### src/rtl/rect_paint_arbiter_pkg.sv
// Screen/memory geometry macros, pixel-walk state encoding and PIX_CYC bounds
// shared by rect_paint_arbiter and rect_fill_engine.
`ifndef SCR_WIDTH_BITS
`define SCR_WIDTH_BITS 10
`endif
`ifndef SCR_HEIGHT_BITS
`define SCR_HEIGHT_BITS 9
`endif
`ifndef MEMORY_SIZE_BITS
`define MEMORY_SIZE_BITS 19
`endif
`ifndef MAP_PIXELCO_MEMADDR
// Row-major 640-pixel lines: y*640 + x, with 640 = 512 + 128.
`define MAP_PIXELCO_MEMADDR(x,y) (((y) << 9) + ((y) << 7) + (x))
`endif

package rect_paint_arbiter_pkg;

    localparam int SCR_WIDTH_BITS   = `SCR_WIDTH_BITS;
    localparam int SCR_HEIGHT_BITS  = `SCR_HEIGHT_BITS;
    localparam int MEMORY_SIZE_BITS = `MEMORY_SIZE_BITS;

    localparam int PIX_CYC_MIN = 1;
    localparam int PIX_CYC_MAX = 3;
    localparam int PIX_CNT_W   = $clog2(PIX_CYC_MAX);

    typedef enum logic [2:0] {
        ST_IDLE  = 3'd0,
        ST_LOAD  = 3'd1,
        ST_WRITE = 3'd2,
        ST_GAP   = 3'd3,
        ST_DONE  = 3'd4
    } fill_state_e;

    function automatic logic [MEMORY_SIZE_BITS-1:0] map_pixel_addr(
        input logic [SCR_WIDTH_BITS-1:0]  x,
        input logic [SCR_HEIGHT_BITS-1:0] y
    );
        logic [MEMORY_SIZE_BITS-1:0] xm;
        logic [MEMORY_SIZE_BITS-1:0] ym;
        xm = MEMORY_SIZE_BITS'(x);
        ym = MEMORY_SIZE_BITS'(y);
        return `MAP_PIXELCO_MEMADDR(xm, ym);
    endfunction

endpackage

### src/rtl/rect_fill_engine.sv
// Pixel-walk datapath: latches one rectangle on start_i and writes it row by
// row, each pixel PIX_CYC strobe cycles followed by one gap cycle.
module rect_fill_engine
    import rect_paint_arbiter_pkg::*;
#(
    parameter int PIX_CYC = 2
) (
    input  logic                        clk_i,
    input  logic                        rst_ni,
    input  logic                        start_i,
    input  logic [SCR_WIDTH_BITS-1:0]   x_start_i,
    input  logic [SCR_WIDTH_BITS-1:0]   x_end_i,
    input  logic [SCR_HEIGHT_BITS-1:0]  y_start_i,
    input  logic [SCR_HEIGHT_BITS-1:0]  y_end_i,
    input  logic [2:0]                  color_i,
    output logic                        done_o,
    output logic [MEMORY_SIZE_BITS-1:0] address_o,
    output logic [2:0]                  color_o,
    output logic                        print_enable_o
);

    localparam logic [PIX_CNT_W-1:0] CNT_LAST = PIX_CNT_W'(PIX_CYC - 1);

    fill_state_e                 state_q;
    logic [SCR_WIDTH_BITS-1:0]   xs_q, xe_q, x_q, x_d;
    logic [SCR_HEIGHT_BITS-1:0]  ys_q, ye_q, y_q, y_d;
    logic [PIX_CNT_W-1:0]        cnt_q;
    logic [2:0]                  col_q;
    logic [MEMORY_SIZE_BITS-1:0] addr_q;
    logic                        pe_q, done_q;
    logic                        x_last, y_last;

    // end > start is guaranteed once past LOAD, so end-1 cannot wrap.
    assign x_last = (x_q == xe_q - 1'b1);
    assign y_last = (y_q == ye_q - 1'b1);
    assign x_d    = x_last ? xs_q : x_q + 1'b1;
    assign y_d    = x_last ? y_q + 1'b1 : y_q;

    always_ff @(posedge clk_i) begin
        if (!rst_ni) begin
            state_q <= ST_IDLE;
            xs_q    <= '0;
            xe_q    <= '0;
            ys_q    <= '0;
            ye_q    <= '0;
            x_q     <= '0;
            y_q     <= '0;
            cnt_q   <= '0;
            col_q   <= '0;
            addr_q  <= '0;
            pe_q    <= 1'b0;
            done_q  <= 1'b0;
        end else begin
            case (state_q)
                ST_IDLE: begin
                    if (start_i) begin
                        xs_q    <= x_start_i;
                        xe_q    <= x_end_i;
                        ys_q    <= y_start_i;
                        ye_q    <= y_end_i;
                        col_q   <= color_i;
                        state_q <= ST_LOAD;
                    end
                end
                ST_LOAD: begin
                    x_q <= xs_q;
                    y_q <= ys_q;
                    if (xe_q <= xs_q || ye_q <= ys_q) begin
                        done_q  <= 1'b1;
                        state_q <= ST_DONE;
                    end else begin
                        addr_q  <= map_pixel_addr(xs_q, ys_q);
                        cnt_q   <= '0;
                        pe_q    <= 1'b1;
                        state_q <= ST_WRITE;
                    end
                end
                ST_WRITE: begin
                    if (cnt_q == CNT_LAST) begin
                        pe_q    <= 1'b0;
                        state_q <= ST_GAP;
                    end else begin
                        cnt_q <= cnt_q + 1'b1;
                    end
                end
                ST_GAP: begin
                    if (x_last && y_last) begin
                        done_q  <= 1'b1;
                        state_q <= ST_DONE;
                    end else begin
                        x_q     <= x_d;
                        y_q     <= y_d;
                        addr_q  <= map_pixel_addr(x_d, y_d);
                        cnt_q   <= '0;
                        pe_q    <= 1'b1;
                        state_q <= ST_WRITE;
                    end
                end
                ST_DONE: begin
                    done_q  <= 1'b0;
                    state_q <= ST_IDLE;
                end
                default: state_q <= ST_IDLE;
            endcase
        end
    end

    assign done_o         = done_q;
    assign address_o      = addr_q;
    assign color_o        = col_q;
    assign print_enable_o = pe_q;

endmodule

### src/rtl/rect_paint_arbiter.sv
// Arbitrates NREQ rectangle painters onto one video-memory write port.
// Define RECT_ARB_ROUND_ROBIN_EN for round-robin; default is fixed priority.
module rect_paint_arbiter
    import rect_paint_arbiter_pkg::*;
#(
    parameter int NREQ    = 3,
    parameter int PIX_CYC = 2
) (
    input  logic                         Clck,
    input  logic                         Reset,
    input  logic [NREQ-1:0]              req,
    input  logic [NREQ*SCR_WIDTH_BITS-1:0]  rect_x_start,
    input  logic [NREQ*SCR_WIDTH_BITS-1:0]  rect_x_end,
    input  logic [NREQ*SCR_HEIGHT_BITS-1:0] rect_y_start,
    input  logic [NREQ*SCR_HEIGHT_BITS-1:0] rect_y_end,
    input  logic [NREQ*3-1:0]            rect_color,
    output logic [NREQ-1:0]              grant,
    output logic [NREQ-1:0]              done,
    output logic [MEMORY_SIZE_BITS-1:0]  address,
    output logic [2:0]                   color,
    output logic                         print_enable
);

    localparam int IDX_W = (NREQ > 1) ? $clog2(NREQ) : 1;
    localparam int SW    = SCR_WIDTH_BITS;
    localparam int SH    = SCR_HEIGHT_BITS;
    // Out-of-range PIX_CYC is clamped to the legal strobe length.
    localparam int PIX_CYC_EFF = (PIX_CYC < PIX_CYC_MIN) ? PIX_CYC_MIN :
                                 (PIX_CYC > PIX_CYC_MAX) ? PIX_CYC_MAX : PIX_CYC;

    logic [NREQ-1:0]  grant_q;
    logic [IDX_W-1:0] win_idx;
    logic             start;
    logic             eng_done;
`ifdef RECT_ARB_ROUND_ROBIN_EN
    logic [IDX_W-1:0] last_q;
`endif

    always_comb begin
        win_idx = '0;
`ifdef RECT_ARB_ROUND_ROBIN_EN
        // Descending scan so the nearest requester after last_q wins.
        for (int k = NREQ; k >= 1; k--) begin
            if (req[(int'(last_q) + k) % NREQ]) win_idx = IDX_W'((int'(last_q) + k) % NREQ);
        end
`else
        for (int i = NREQ - 1; i >= 0; i--) begin
            if (req[i]) win_idx = IDX_W'(i);
        end
`endif
    end

    // A zero grant means the engine is idle and at least one idle cycle passed.
    assign start = (grant_q == '0) && (|req);

    always_ff @(posedge Clck) begin
        if (!Reset) begin
            grant_q <= '0;
`ifdef RECT_ARB_ROUND_ROBIN_EN
            last_q  <= IDX_W'(NREQ - 1);
`endif
        end else if (start) begin
            grant_q <= NREQ'(1) << win_idx;
`ifdef RECT_ARB_ROUND_ROBIN_EN
            last_q  <= win_idx;
`endif
        end else if (eng_done) begin
            grant_q <= '0;
        end
    end

    rect_fill_engine #(
        .PIX_CYC(PIX_CYC_EFF)
    ) u_engine (
        .clk_i          (Clck),
        .rst_ni         (Reset),
        .start_i        (start),
        .x_start_i      (rect_x_start[int'(win_idx)*SW +: SW]),
        .x_end_i        (rect_x_end[int'(win_idx)*SW +: SW]),
        .y_start_i      (rect_y_start[int'(win_idx)*SH +: SH]),
        .y_end_i        (rect_y_end[int'(win_idx)*SH +: SH]),
        .color_i        (rect_color[int'(win_idx)*3 +: 3]),
        .done_o         (eng_done),
        .address_o      (address),
        .color_o        (color),
        .print_enable_o (print_enable)
    );

    assign grant = grant_q;
    assign done  = eng_done ? grant_q : '0;

endmodule

### config.mk
export PLATFORM = asap7
export DESIGN_NAME = rect_paint_arbiter
export DESIGN_NICKNAME = d
export VERILOG_FILES = /design/src/rtl/rect_paint_arbiter_pkg.sv /design/src/rtl/rect_fill_engine.sv /design/src/rtl/rect_paint_arbiter.sv
export SDC_FILE = /design/constraint.sdc
export NUM_CORES = 1
export LEC_CHECK = 0
export BUFFER_PORTS_ARGS = -buffer_cell BUFx2_ASAP7_75t_R
export CAP_MARGIN = 20
export CORE_MARGIN = 1
export CORE_UTILIZATION = 53
export CORNER = BC
export CTS_CLUSTER_SIZE = 14
export DETAILED_ROUTE_END_ITERATION = 6
export GPL_TIMING_DRIVEN = 0
export PLACE_DENSITY_LB_ADDON = 0.3
export SKIP_LAST_GASP = 1
export SLEW_MARGIN = 30
export SYNTH_ARGS = -nofsm -noshare
export SYNTH_HDL_FRONTEND = slang
export SYNTH_SLANG_ARGS = --single-unit
### constraint.sdc
# times in ps, capacitances in fF
create_clock -name Clck -period 459 [get_ports Clck]
set_input_delay 91.8 -clock Clck [delete_from_list [all_inputs] [get_ports Clck]]
set_output_delay 91.8 -clock Clck [all_outputs]
set_load 1 [all_outputs]
==> results_dict.tcl, run 1 <==
set metrics [dict create \
    maxSlewViolCount 0 \
    peakVddDrop_mv 4.419 \
    grt_overflow 0 \
    path_clk_slew_ps 23 \
    final_nets 1430 \
    drc_errors 0 \
    core_area_um2 237.7 \
    outcome "finished with violations" \
    maxCapViolCount 0 \
    cp_data_arrival_time_ps 504 \
    grt_max_degree 17 \
    critPathKind "register to register" \
    hold_viol 0 \
    avgViaCountPerCell 7.541 \
    diodes 0 \
    final_cell_mix "BUFx2, AO21x1, INVx1" \
    wl_m4_um 451 \
    hpwl_mm 2.498 \
    ys.flop_type "DFFHQNx1" \
    design.die.area_um2 306.1 \
    synthesis.nets 1231 \
    rsz0062_at_grt "yes" \
    cts_hold_buffers 0 \
    place_area_um2 141.9 \
    grt_first_pass_wirelength_mm 4.778 \
    synth_seq_cells 89 \
    start_util 0.5355 \
    holdWs_ps 35.42 \
    synth_cells 1098 \
    detail-route-antenna-nets 0 \
    area_growth_pct 15.94 \
    wirelength_mm 3.077 \
    final.period_utilization 1.017 \
    place_ws_ps -29.81 \
    cts_buffers 9 \
    crit_required_ps 496 \
    slew_headroom 0.7953 \
    final.fill_count 1295 \
    async_reset_ff_frac 0 \
    grt_pass1_vias 9524 \
    path_max_fanout 5 \
    wl_m2_mm 1.179 \
    seqCellArea_um2 26.01 \
    design_area_um2 147.6 \
    multi_input_comb_area_um2 89.43 \
    io_pins 157 \
    drt_iter0_markers 231 \
    tightest_slew_ps 65.50 \
    ys_seq_area_frac 0.2039 \
    p_leak_uw 0.1030 \
    synth_warnings 1 \
    gp_congestion 0.5861 \
    skew_ps 4.149 \
    drive_above_1_share 0.4916 \
    cts_tree "built" \
    gr-usage-all-layers 0.1204 \
    fin_setup_tns_ps -8.063 \
    vias 10678 \
    power.density_mw_per_mm2 13940 \
    start_kind "register" \
    cts.sinks 89 \
    rows 57 \
    failed_checks "setup timing" \
    die_x_um 17.50 \
    final_common_cell "BUFx2" \
    period_minus_slack_ps 466.7 \
    wl_m3_mm 1.401 \
    io_buffers 155 \
    fmaxAchievable_mhz 2143 \
    dr.pass1.iters 4 \
    cts_buffer_depth 2 \
    hold_path_class "register to register" \
    end_kind "register" \
    setup_viol 2 \
    cts_max_level 3 \
    avgRoutedWirePerCell_um 2.173 \
    synthesis.area_um2 127.3 \
    die_h_um 17.50 \
    ys_types 51 \
    root_buffer "BUFx4" \
    avgSynthCellArea_um2 0.1159 \
    postLayoutSetupSlackWorst_ps -7.679 \
    clkLatencyLatePin_ps 51 \
]
-- what timing repair did --
action | CTS | global route
setup buffers | 29 | 3
pin swaps | 19 | 5
resized for setup | 8 | 0
gates cloned | 1 | 0
endpoints found under the setup margin | 4 | 2
-- Yosys cell counts, types with 8 or more instances --
master | number | area (µm²)
BUFx2 | 75 | 5.468
OA211x2 | 78 | 9.098
OAI21x1 | 12 | 1.400
AND3x1 | 77 | 6.736
INVx1 | 89 | 3.893
AO22x1 | 13 | 1.706
BUFx8 | 8 | 1.400
DFFHQNx1 | 89 | 25.95
OR3x1 | 42 | 3.674
OA21x2 | 42 | 4.287
AND2x2 | 81 | 7.086
NOR2x1 | 42 | 3.674
AND4x2 | 9 | 1.050
OR2x2 | 12 | 1.050
OR4x1 | 9 | 0.9185
XNOR2x2 | 55 | 8.821
MAJx2 | 12 | 1.575
AOI21x1 | 12 | 1.400
XOR2x2 | 25 | 4.010
NAND2x1 | 53 | 4.636
AO21x1 | 164 | 14.35
-- sequential cells by signal, summed over array words and instances, names as in the netlist, 9 cells and up --
name,cells
u_engine.address_o,19
u_engine.ye_q,9
u_engine.xe_q,10
u_engine.x_q,10
u_engine.xs_q,10
u_engine.y_q,9
u_engine.ys_q,9
-- cells by family (layout without fill, tap and decap cells) --
kind of cell	Yosys count	in the layout	share of synthesized area
fa+ha+maj	17	17	0.02039
buf+inv	183	387	0.09440
flops	89	89	0.2039
simple gates	363	363	0.2691
xor+xnor	83	83	0.1049
compound gates	363	363	0.3073
-- path summary, 6_finish.rpt --
path / from / end / slack, ps / cells after the start
worst max-delay path: u_engine.xe_q[2] / u_engine.address_o[18] / -8 / 19
worst max register to register: u_engine.xe_q[2] / u_engine.address_o[18] / -8 / 19
worst min-delay path: u_engine.address_o[4] / u_engine.address_o[4] / 35 / 1
worst min register to register: u_engine.address_o[4] / u_engine.address_o[4] / 35 / 1
-- metrics by stage --
stage / utilization / instances / power (µW)
finish: 0.6208 / 1416 / 2057
global route: 0.6208 / 1416 / 2117
CTS: 0.6197 / 1413 / 2046
detailed placement: 0.5970 / 1367 / 1802
global placement: 0.5970 / 1367 / 1791
floorplan: - / 1098 / 1634
-- where the power goes --
part	switching, µW	internal, µW	total, µW
sequential	70.4	430	500
clock	117	99.6	216
combinational	613	727	1340
-- area by class of cell --
class,count,share of cell area
inverter,89,0.02638
buffer,94,0.05563
tap,114,0.02253
clock inverter,5,0.006225
sequential,89,0.1763
multi-input combinational,826,0.6061
timing repair buffer,188,0.09605
clock buffer,11,0.01077
-- worst max-delay path: stages (launching register included) --
cell and delay [ps]:
DFFHQNx2 51, AND4x2 34, BUFx6f 18, XNOR2x2 25
OR3x1 20, AO21x1 18, OR4x1 26, AND3x1 14
AO21x1 20, XNOR2x2 22, AO21x1 19, FAx1 30
FAx1 20, INVx1 13, OA21x2 19, OA211x2 24
AOI211x1 15, AO221x2 32, OR3x1 22, AOI221x1 10
-- routing by layer --
layer / vias up / global-route usage / share of wire
M7: - / 0 / 0
M6: 0 / 0 / 0
M5: 0 / 0.01726 / 0.015
M4: 55 / 0.05260 / 0.15
M3: 747 / 0.2301 / 0.46
M2: 5633 / 0.2887 / 0.38
M1: 4243 / - / -
Power figures use the tool's default switching activity.
==> inputs of run 2 (changes only) <==
CORE_UTILIZATION = 54   (was 53)
CTS_BUF_LIST = BUFx8_ASAP7_75t_R   (was unset)
==> run 2 against run 1 <==
  * The run still ends with setup timing unresolved
  * Maximum frequency decreased by 1.2%
  * Wire length decreased by 0.94%
  * Power is 0.35% higher
  * Sequential cell count unchanged
  * Clock-buffer cell count is the same
  * Final cell count fell by 0.92%
  * Critical path type unchanged
  * Critical endpoint unchanged
==> results_dict.tcl, run 2 (synthesis gave the netlist of run 1 again) <==
set metrics [dict create \
    tightest_slew_ps 65.11 \
    power.density_mw_per_mm2 14070 \
    grt_pass1_vias 9493 \
    timing.rr.end "u_engine.address_o[18]" \
    maxSlewViolCount 0 \
    start_kind "register" \
    critPathCapture "u_engine.address_o[18]" \
    r2r-start "u_engine.xe_q[1]" \
    p_int_uw 1268 \
    wirelength_mm 3.048 \
    period_minus_slack_ps 472.3 \
    postLayoutSetupSlackWorst_ps -13.29 \
    area_growth_pct 15.21 \
    cts_max_level 3 \
    rsz0062_at_grt "yes" \
    outcome "finished with violations" \
    avgViaCountPerCell 7.490 \
    fmaxAchievable_mhz 2117 \
    cts_tree "built" \
    cts_buffers 9 \
    grt_max_degree 16 \
    final_common_cell "BUFx2" \
    reg2reg_slack_ps -13 \
    drive_above_1_share 0.4864 \
    place_ws_ps -28.56 \
    grt_overflow 0 \
    hold_path_class "register to register" \
    cp_slowest_stage_delay_ps 47 \
    die_x_um 17.35 \
    p_sw_frac 0.3856 \
    maxCapViolCount 0 \
    final.period_utilization 1.029 \
    final_nets 1419 \
    avgRoutedWirePerCell_um 2.172 \
    cp_data_arrival_time_ps 501 \
    reg2reg_depth 19 \
    end_kind "register" \
    slew_headroom 0.7965 \
    clkLatencyLatePin_ps 43 \
    drt_iter0_markers 240 \
    core_area_um2 231.1 \
    final_core_util 0.6346 \
    largest_reg_flops 19 \
    design.die.area_um2 301.1 \
    vias 10509 \
    io_buffers 155 \
    crit_required_ps 488 \
    finalPower_uw 2064 \
    fin_setup_tns_ps -19.35 \
    failed_checks "setup timing" \
    diodes 0 \
    die_h_um 17.35 \
    hpwl_mm 2.500 \
    cts_buffer_depth 2 \
    io_pins 157 \
    grt_first_pass_wirelength_mm 4.723 \
    skew_ps 3.307 \
    cts_hold_buffers 0 \
    drc_errors 0 \
    dr.pass1.iters 4 \
    path_clk_slew_ps 15 \
    root_buffer "BUFx8" \
    holdWs_ps 35.59 \
    p_leak_uw 0.1022 \
    switching_power_uw 795.7 \
    path_max_fanout 6 \
    gp_congestion 0.5820 \
    power_frac_seq 0.244 \
    comb_power_share 0.645 \
    hold_viol 0 \
    final_cell_mix "BUFx2, AO21x1, INVx1" \
    rows 56 \
    peakVddDrop_mv 3.958 \
    crit_chain "BUFx3 > BUFx3 > OR5x1 > NAND3x1 > AND5x2 > BUFx6f > AO21x2 > AND2x4 > XNOR2x2 > AO21x1 > FAx1 > FAx1 > INVx1 > OA21x2 > OA211x2 > AOI211x1 > AO221x2 > OR3x1 > AOI221x1" \
    slowest_stage "DFFHQNx2" \
    setup_viol 2 \
    clkPwrFrac 0.112 \
    start_util 0.5508 \
    cts.sinks 89 \
    detail-route-antenna-nets 0 \
    gr-usage-all-layers 0.1197 \
    startpoint "u_engine.xe_q[1]" \
    final.fill_count 1334 \
    critPathKind "register to register" \
]
run 2: power by group through the flow:
| stage | Clock, µW | Combinational, µW | Sequential [µW] |
|---|---|---|---|
| floorplan | 0 | 1130 | 504 |
| global placement | 0 | 1270 | 515 |
| detailed placement | 0 | 1280 | 516 |
| CTS | 232 | 1320 | 502 |
| global route | 239 | 1380 | 507 |
| finish | 231 | 1330 | 503 |
run 2: worst max-delay path: cells and delay by family, from the launching register on:
family                     cells  cell delay [ps]
AOI/OAI and AO/OA              7              136
and+or+nand+nor                5              131
buffers and inverters          4               61
adders and majority gates      2               49
DFF                            1               47
xor gates and xnor gates       1               27
run 2: area by class of cell:
| class | instances | area (µm²) | share of cell area |
|---|---|---|---|
| buffer | 94 | 8.209 | 0.05598 |
| clock buffer | 11 | 1.925 | 0.01313 |
| clock inverter | 5 | 0.6707 | 0.004574 |
| inverter | 89 | 3.893 | 0.02655 |
| multi-input combinational | 826 | 89.43 | 0.6099 |
| sequential | 89 | 26.01 | 0.1774 |
| tap | 112 | 3.266 | 0.02227 |
| timing repair buffer | 177 | 13.22 | 0.09019 |
run 2: how the worst min path moves through the flow:
stage,from,endpoint,slack (ps),depth (start not counted)
4_1_cts,u_engine.address_o[4],u_engine.address_o[4],36,1
5_1_grt,u_engine.address_o[2],u_engine.address_o[2],37,1
6_report,u_engine.address_o[4],u_engine.address_o[4],36,1
3_3_place_gp,u_engine.address_o[4],u_engine.address_o[4],35,1
2_1_floorplan,u_engine.address_o[0],u_engine.address_o[0],34,1
3_5_place_dp,u_engine.address_o[4],u_engine.address_o[4],35,1
run 2: what timing repair did:
| item | in CTS | in global routing |
|---|---|---|
| setup endpoints to repair | 4 | 2 |
| cloned | 0 | 0 |
| setup buffers | 20 | 2 |
| gates resized for setup | 8 | 0 |
| pin swaps | 14 | 1 |
run 2: per-stage QoR:
stage                     cell area [µm²]  instances
final                               146.6       1403
after global placement              141.8       1365
after floorplan                     127.3       1098
after CTS                           146.5       1401
after detailed placement            141.8       1365
after global routing                146.6       1403
run 2: layer usage:
metal  global-route usage  vias up  wire length [µm]
M1                      -     4221                 -
M2                 0.2779     5528              1140
M3                 0.2300      707              1389
M4                0.05890       53               465
M5                0.01879        0                53
M6                      0        0                 0
M7                      0        -                 0
==> inputs of run 3 (changes only) <==
BUFFER_PORTS_ARGS = unset   (was -buffer_cell BUFx2_ASAP7_75t_R)
CORE_UTILIZATION = 59   (was 54)
DONT_BUFFER_PORTS = 1   (was unset)
==> run 3 against run 2 <==
  * The flow still finishes with violations (setup timing)
  * Power shrank 2.7%
  * First-iteration DRC count is 45% higher
  * Sequential cell count unchanged
  * Setup slack gained 1.2 ps
  * Final area decreased by 7.4%
  * Register-to-register slack about the same
  * Critical path type unchanged
  * Highest routed layer unchanged
==> results_dict.tcl, run 3 (synthesis gave the netlist of run 1 again) <==
set metrics [dict create \
    hpwl_mm 2.385 \
    fin_setup_tns_ps -17.91 \
    path_clk_slew_ps 15 \
    root_buffer "BUFx8" \
    slowest_stage "DFFHQNx2" \
    path_max_fanout 5 \
    grt_first_pass_wirelength_mm 4.564 \
    maxSlewViolCount 0 \
    io_pins 157 \
    p_leak_uw 0.09588 \
    slew_headroom 0.8010 \
    maxCapViolCount 0 \
    crit_required_ps 489 \
    avgRoutedWirePerCell_um 2.375 \
    cts_buffers 9 \
    final.period_utilization 1.026 \
    core_area_um2 213.4 \
    crit_family "simple AND/OR/NAND/NOR gates" \
    grt_pass1_vias 8986 \
    largest_reg_flops 19 \
    hold_path_class "register to register" \
    dr.pass1.iters 7 \
    end_kind "register" \
    detail-route-antenna-nets 0 \
    grt_max_degree 15 \
    start_util 0.5965 \
    io_buffers 0 \
    drt_iter0_markers 349 \
    avgViaCountPerCell 8.087 \
    cts_max_level 3 \
    design.die.area_um2 278.5 \
    failed_checks "setup timing" \
    peakVddDrop_mv 3.624 \
    rows 54 \
    setup_viol 2 \
    grt_overflow 0 \
    final_common_cell "AO21x1" \
    finalPower_uw 2009 \
    wirelength_mm 2.983 \
    final_core_util 0.6365 \
    final_cell_mix "AO21x1, INVx1, DFFHQNx1" \
    fmaxAchievable_mhz 2123 \
    cts_buffer_depth 2 \
    drive_above_1_share 0.4225 \
    vias 10157 \
    cp_data_arrival_time_ps 501 \
    power.density_mw_per_mm2 14790 \
    die_x_um 16.69 \
    cts_tree "built" \
    cts_hold_buffers 0 \
    cp_slowest_stage_delay_ps 48 \
    skew_ps 3.359 \
    hold_viol 0 \
    drc_errors 0 \
    final_nets 1276 \
    tightest_slew_ps 63.69 \
    clkLatencyLatePin_ps 43 \
    cts.sinks 89 \
    period_minus_slack_ps 471.1 \
    critPathKind "register to register" \
    crit_chain "AND4x2 > AND4x2 > XNOR2x1 > AND5x2 > BUFx6f > AO21x2 > AND2x4 > XNOR2x2 > AO21x1 > FAx1 > FAx1 > INVx1 > OA21x2 > OA211x2 > AOI211x1 > AO221x2 > OR3x1 > AOI221x1" \
    area_growth_pct 6.702 \
    rsz0062_at_grt "yes" \
    gp_congestion 0.6049 \
    path_buf_inv 2 \
    gr-usage-all-layers 0.1251 \
    outcome "finished with violations" \
    postLayoutSetupSlackWorst_ps -12.13 \
    die_h_um 16.69 \
    start_kind "register" \
    diodes 0 \
]
run 3: cell count changes in the layout (fill, tap and decap cells not counted), sizes merged:
cell	previous run	this run
INV	93	96
CKINVDC	1	0
BUF	282	137
run 3: repair_timing:
item                                    4_1_cts  5_1_grt
gates cloned                                  1        0
endpoints found under the setup margin        4        2
resized for setup                            10        0
setup buffers                                27        6
pin swaps                                    16        9
run 3: layout make-up:
class                           count  area (µm²)
Multi-Input combinational cell    826       89.43
Timing Repair Buffer               34       3.018
Sequential cell                    89       26.04
Tap cell                          108       3.149
Inverter                           89       3.893
Clock buffer                        9       1.575
Fill cell                        1207       77.57
Buffer                             94       8.209
Clock inverter                      7      0.4811
run 3: final timing paths:
kind	from	slack (ps)	cells after the start	endpoint
setup reg to reg	u_engine.xe_q[2]	-12	18	u_engine.address_o[18]
hold reg to reg	u_engine.address_o[4]	36	1	u_engine.address_o[4]
setup / recovery	u_engine.xe_q[2]	-12	18	u_engine.address_o[18]
hold / removal	u_engine.address_o[4]	36	1	u_engine.address_o[4]
run 3: worst reg2reg max path: cells and delay by family, from the launching register on:
kind / cells / stage delay (ps)
AOI/OAI and AO/OA: 7 / 137
DFF: 1 / 48
adders and majority gates: 2 / 55
and+or+nand+nor: 5 / 143
xor gates and xnor gates: 2 / 44
buffers and inverters: 2 / 32
run 3: layer usage:
metal  GRT usage  up-vias  routed length [µm]
M7             0        -                   0
M6             0        0                   0
M5       0.01736        0                  46
M4       0.05682       76                 471
M1             -     3935                   -
M2        0.2944     5368                1096
M3        0.2419      778                1369
run 3: through the flow:
stage	area, µm²	setup WS (ps)	cells	hold WS, ps
after floorplan	127.3	1.011	1098	34.31
final	135.8	-12.13	1256	35.71
after global routing	135.8	-22.36	1256	37.09
after detailed placement	130.4	-26.71	1206	35.76
after CTS	135.2	-8.282	1250	36.02
after global placement	130.4	-26.84	1206	35.15
run 3: power breakdown:
| group | internal, µW | switching (µW) |
|---|---|---|
| Clock | 95.6 | 109 |
| Sequential | 433 | 71.2 |
| Combinational | 696 | 604 |
| Total | 1220 | 785 |
